### config.mk
export PLATFORM = ihp-sg13g2
export DESIGN_NAME = telemetry_tx
export DESIGN_NICKNAME = d
export VERILOG_FILES = /design/src/rtl/telemetry_tx.sv
export SDC_FILE = /design/constraint.sdc
export NUM_CORES = 1
export LEC_CHECK = 0
export BUFFER_PORTS_ARGS = -buffer_cell sg13g2_buf_2
export CAP_MARGIN = 20
export CORE_MARGIN = 25
export CORE_UTILIZATION = 34
export CTS_CLUSTER_SIZE = 8
export DETAILED_ROUTE_END_ITERATION = 16
export PLACE_DENSITY = 0.62
export SETUP_SLACK_MARGIN = 0.4
export SLEW_MARGIN = 20
export SYNTH_ARGS = -nofsm -noshare
export SYNTH_HDL_FRONTEND = slang
export SYNTH_SLANG_ARGS = --single-unit
### constraint.sdc
create_clock -name clk -period 4.1 [get_ports clk]
set_input_delay 0.205 -clock clk [delete_from_list [all_inputs] [get_ports clk]]
set_output_delay 0.205 -clock clk [all_outputs]
set_load 0.03 [all_outputs]
### src/rtl/telemetry_tx.sv
// telemetry_tx: frames status words and phase/calibration dumps into the TX FIFO byte stream.
// Frame layout: SYNC_BYTE, TYPE, LEN_LO, LEN_HI, payload[LEN], CHK.
// Optional feature macro: TELEMETRY_TX_CRC8_EN selects a CRC-8 (poly 0x07, init 0, MSB-first)
// for CHK instead of the default 8-bit modular sum.
module telemetry_tx #(
  parameter int unsigned NUM_CHANNELS   = 128,
  parameter int unsigned CLK_CNT_W      = 8,
  parameter int unsigned DATA_W         = 8,
  parameter int unsigned TX_FIFO_LOAD_W = 10,
  parameter logic [7:0]  SYNC_BYTE      = 8'hA5,
  localparam int unsigned AW = (NUM_CHANNELS > 1) ? $clog2(NUM_CHANNELS) : 1
) (
  input  logic                      clk,
  input  logic                      rst_n,
  input  logic                      req_valid,
  output logic                      req_ready,
  input  logic [1:0]                req_type,
  input  logic [31:0]               status_word,
  output logic [AW-1:0]             ch_addr,
  input  logic [CLK_CNT_W-1:0]      phase_rdata,
  input  logic [CLK_CNT_W-1:0]      calib_rdata,
  input  logic                      txfifo_full,
  input  logic [TX_FIFO_LOAD_W-1:0] txfifo_load,
  output logic [DATA_W-1:0]         txfifo_data,
  output logic                      txfifo_wr,
  output logic                      busy,
  output logic [15:0]               frames_sent
);

  typedef enum logic [2:0] {
    StIdle, StSync, StType, StLen0, StLen1, StPayload, StChk
  } state_e;

  state_e      r_state, w_state_d;
  logic [1:0]  r_type, w_type_d;
  logic [31:0] r_status, w_status_d;
  logic [15:0] r_idx, w_idx_d;
  logic [7:0]  r_chk, w_chk_d;
  logic [15:0] r_frames, w_frames_d;
  logic [1:0]  r_rst_sync;

  logic [15:0] w_len;
  logic [7:0]  w_byte;
  logic [7:0]  w_payload;
  logic        w_wr;

  // FIFO occupancy is informational only; full alone governs flow.
  logic w_unused_load;
  assign w_unused_load = ^txfifo_load;

  // Fold one emitted byte into the running check value.
  function automatic logic [7:0] chk_step(input logic [7:0] acc, input logic [7:0] b);
`ifdef TELEMETRY_TX_CRC8_EN
    logic [7:0] x;
    x = acc ^ b;
    for (int i = 0; i < 8; i++) begin
      x = x[7] ? ((x << 1) ^ 8'h07) : (x << 1);
    end
    return x;
`else
    return acc + b;
`endif
  endfunction

  // Reset release is synchronised so the FSM never leaves IDLE on a metastable edge.
  always_ff @(posedge clk or negedge rst_n) begin
    if (!rst_n) begin
      r_rst_sync <= 2'b00;
    end else begin
      r_rst_sync <= {r_rst_sync[0], 1'b1};
    end
  end

  // Frame state, latched request, payload index, running check and frame counter.
  always_ff @(posedge clk or negedge rst_n) begin
    if (!rst_n) begin
      r_state  <= StIdle;
      r_type   <= 2'd0;
      r_status <= 32'd0;
      r_idx    <= 16'd0;
      r_chk    <= 8'd0;
      r_frames <= 16'd0;
    end else begin
      r_state  <= w_state_d;
      r_type   <= w_type_d;
      r_status <= w_status_d;
      r_idx    <= w_idx_d;
      r_chk    <= w_chk_d;
      r_frames <= w_frames_d;
    end
  end

  // Payload length from the latched type; reserved carries no payload.
  always_comb begin
    unique case (r_type)
      2'd0:    w_len = 16'd4;
      2'd1:    w_len = 16'(NUM_CHANNELS);
      2'd2:    w_len = 16'(NUM_CHANNELS);
      default: w_len = 16'd0;
    endcase
  end

  // Current payload byte: little-endian status or zero-extended readback at ch_addr.
  always_comb begin
    w_payload = 8'd0;
    unique case (r_type)
      2'd0:    w_payload = r_status[{r_idx[1:0], 3'b000} +: 8];
      2'd1:    w_payload = 8'(phase_rdata);
      2'd2:    w_payload = 8'(calib_rdata);
      default: w_payload = 8'd0;
    endcase
  end

  // Next-state and byte emission; every byte-emitting state stalls while the FIFO is full.
  always_comb begin
    w_state_d  = r_state;
    w_type_d   = r_type;
    w_status_d = r_status;
    w_idx_d    = r_idx;
    w_chk_d    = r_chk;
    w_frames_d = r_frames;
    w_byte     = 8'd0;
    w_wr       = 1'b0;

    unique case (r_state)
      StIdle: begin
        if (req_valid && r_rst_sync[1]) begin
          w_type_d   = req_type;
          w_status_d = status_word;
          w_idx_d    = 16'd0;
          w_chk_d    = 8'd0;
          w_state_d  = StSync;
        end
      end
      StSync: begin
        w_byte = SYNC_BYTE;
        if (!txfifo_full) begin
          w_wr      = 1'b1;
          w_state_d = StType;
        end
      end
      StType: begin
        w_byte = {6'b0, r_type};
        if (!txfifo_full) begin
          w_wr      = 1'b1;
          w_chk_d   = chk_step(r_chk, w_byte);
          w_state_d = StLen0;
        end
      end
      StLen0: begin
        w_byte = w_len[7:0];
        if (!txfifo_full) begin
          w_wr      = 1'b1;
          w_chk_d   = chk_step(r_chk, w_byte);
          w_state_d = StLen1;
        end
      end
      StLen1: begin
        w_byte = w_len[15:8];
        if (!txfifo_full) begin
          w_wr      = 1'b1;
          w_chk_d   = chk_step(r_chk, w_byte);
          w_idx_d   = 16'd0;
          w_state_d = (w_len == 16'd0) ? StChk : StPayload;
        end
      end
      StPayload: begin
        w_byte = w_payload;
        if (!txfifo_full) begin
          w_wr    = 1'b1;
          w_chk_d = chk_step(r_chk, w_byte);
          if (r_idx == w_len - 16'd1) begin
            w_idx_d   = 16'd0;
            w_state_d = StChk;
          end else begin
            w_idx_d = r_idx + 16'd1;
          end
        end
      end
      StChk: begin
        w_byte = r_chk;
        if (!txfifo_full) begin
          w_wr       = 1'b1;
          w_frames_d = r_frames + 16'd1;
          w_state_d  = StIdle;
        end
      end
      default: w_state_d = StIdle;
    endcase
  end

  // Outputs derive from registered state, so async reset forces them idle immediately.
  always_comb begin
    txfifo_wr   = w_wr;
    txfifo_data = DATA_W'(w_byte);
    busy        = (r_state != StIdle);
    req_ready   = (r_state == StIdle) && r_rst_sync[1];
    ch_addr     = (r_state == StPayload) ? r_idx[AW-1:0] : '0;
    frames_sent = r_frames;
  end

endmodule
==> results by group <==
Run status
  • Run status: finished, violations left
  • Failing checks: max-fanout violations

Clock tree
  • Clk Latency, worst-skew pair: 300 ps
  • Total CTS buffers: 17
  • Hold Buf Count CTS: 0
  • CTS H-Tree Depth: 4
  • Count of clock tree sinks: 79
  • Worst-path clk slew: 30 ps
  • Root Buffer: buf_8
  • Clk buf depth: 2
  • Post_cts resized: 0
  • TritonCTS clock tree: done
  • Post-CTS repair timing setup buffer count: 0

Global route
  • Total grt overflow: 0
  • Vias in the first global route: 4060
  • First-pass GRT wire length: 27.9 mm
  • GRT Util Overall: 5.79%
  • Initial antenna violation count: 0
  • Largest net degree at the start of global routing: 17

Cells and area
  • Nets: 665
  • Share of layout cells above drive strength 1: 19.5%
  • Reg area: 3870 µm²
  • Fin area: 9840 µm²
  • Multi-input gate area: 4040 µm²
  • Layout Area Growth over Synthesis: 16.0%
  • Finished Core Util: 40.3%
  • Layout fillers: 1500
  • Diodes inserted: 0

Yosys
  • Mean Syn Cell Area: 17.0 µm²
  • Part of the Yosys area used for sequential elements: 45.6%
  • Synth Cell Area: 8480 µm²
  • Post-synth top area share: 45.6%
  • Post-synth top cells: dfrbpq_1 (79), o21ai_1 (51), nand2_1 (49)
  • Top_reg_cell synth: dfrbpq_1
  • #FFs+latches synth: 79
  • Syn. warnings: 1
  • Area leader, netlist: dfrbpq_1
  • Dominant cells by area after synthesis: dfrbpq_1 (46%), mux2_1 (10%), o21ai_1 (5.5%)
  • Number of distinct library cells after synthesis: 39
  • Most common cell in the netlist: dfrbpq_1
  • Syn nets: 564
  • Post-synthesis instance total: 500

STA
  • Final hold slack: 80.3 ps
  • Worst Tran Pin Value: 437 ps
  • TNS Setup: 0 ps
  • Unrepaired setup endpoints after global routing: no
  • Worst relative slew slack: 82.6%
  • Final Cycle Share: 58.0%
  • Max-slew violation count: 0
  • Setup ws final: 1720 ps
  • Final hold viol count: 0
  • FMAX: 420 MHz
  • Post-route clock skew: 9.49 ps
  • Final setup fails: 0
  • Period minus WS final: 2380 ps
  • Max-fanout violation count: 1

Die
  • Initial core utilization: 34.7%
  • Core box area: 24400 µm²
  • Site Rows: 41
  • Ports: 98
  • N_taps: 0
  • Die area: 43200 µm²
  • Die extent in x: 208 µm
  • Die Ht: 208 µm

Placed design
  • HPWL after DPL: 14.5 mm
  • Placer congestion estimate: 0.528
  • Number of port buffers: 87
  • Dpl ws: 1740 ps
  • Area after DPL: 9080 µm²

Critical path
  • Crit end category: flip-flop
  • Setup CP Type: flip-flop to flip-flop
  • Critical Path RT: 4260 ps
  • Startpoint types: flip-flop
  • Reg2reg setup slack: 1720 ps
  • Max FO, Critical Path: 8
  • Worst EP arrival: 2540 ps

Routing
  • DRC Markers: 0
  • Initial DRC count: 258
  • Routed length per placed instance: 30.5 µm
  • ANT nets after route: 0
  • DR pass1 iterations: 4
  • Vias per cell: 6.50
  • Via count: 3901
  • Final WL: 18.3 mm

Hold path
  • Hold Path Class: primary input to flip-flop

Power and ir drop
  • Pwr/cell area: 340 nW/µm²
  • VDD IR-drop max: 3.89 mV
  • Leak: 969 nW

Flow run
  • Max-Cap Viols: 0
==> layout make-up <==
| cell class | count | share of cell area, % |
|---|---|---|
| sequential | 79 | 39.3 |
| tie | 1 | 0.0738 |
| clock buffer | 17 | 7.62 |
| multi-input combinational | 358 | 41.1 |
| timing repair buffer | 121 | 10.5 |
| clock inverter | 1 | 0.0553 |
| inverter | 23 | 1.27 |
==> sequential cells by signal, indices dropped and copies added, names as in the netlist <==
| signal | flops |
|---|---|
| r_chk | 8 |
| frames_sent | 16 |
| r_status | 32 |
| r_state | 3 |
| r_type | 2 |
| r_rst_sync | 2 |
| r_idx | 16 |
==> power by group <==
group	internal, W	switching, W
registers	0.00135	0.000118
logic	0.000461	0.000581
clock network	0.000584	0.000246
==> critical path, stage by stage (launching register included) <==
cell	delay (ps)
dfrbpq_1	260
buf_1	200
buf_1	180
nor2b_1	230
a22oi_1	100
and3_2	130
o21ai_1	250
a221oi_1	170
or3_2	230
a221oi_1	130
nor3_2	110
mux2_1	150
nand4_1	100
==> cells by family after synthesis <==
group	synth area share, %
AO/OA/AOI/OAI	12.9
XOR/XNOR	3.77
buffers and inverters	6.57
multiplexers	12.3
AND/OR/NAND/NOR	18.7
other	0.0856
flip-flops	45.6
==> worst paths after layout <==
| kind | start | to | depth (start not counted) |
|---|---|---|---|
| worst max-delay path | r_type[0] | r_chk[6] | 12 |
| worst min-delay path | req_type[1] | r_type[1] | 3 |
| worst max register to register | r_type[0] | r_chk[6] | 12 |
| worst min register to register | r_rst_sync[0] | r_rst_sync[1] | 0 |
| max in group asynchronous | rst_n | r_status[18] | 5 |
| min in group asynchronous | rst_n | r_status[23] | 1 |
==> metrics by stage <==
step / cells / power, W
floorplan: 500 / 0.00228
global placement: 582 / 0.00249
detailed placement: 582 / 0.00252
CTS: 600 / 0.00337
global route: 600 / 0.00353
finish: 600 / 0.00334
==> metal layers <==
| layer | up-vias | routed length (µm) | track usage [%] | share of wire (%) |
|---|---|---|---|---|
| Metal4 | 0 | 493 | 0.0618 | 2.7 |
| Metal2 | 1794 | 9380 | 14.1 | 51 |
| Metal1 | 2021 | - | - | - |
| Metal3 | 86 | 8430 | 9.50 | 46 |
| Metal5 | - | 0 | 0 | 0 |
==> cells in the final DEF (no fill, tap or decap), types with 18 or more instances in the layout <==
master and n:
dfrbpq_1 79, inv_1 24, a22oi_1 18, a21oi_1 20
buf_2 87, nand3_1 23, o21ai_1 51, nand2_1 49
buf_1 34, mux2_1 47, nor2_1 22
(Power assumes the default switching activity.)
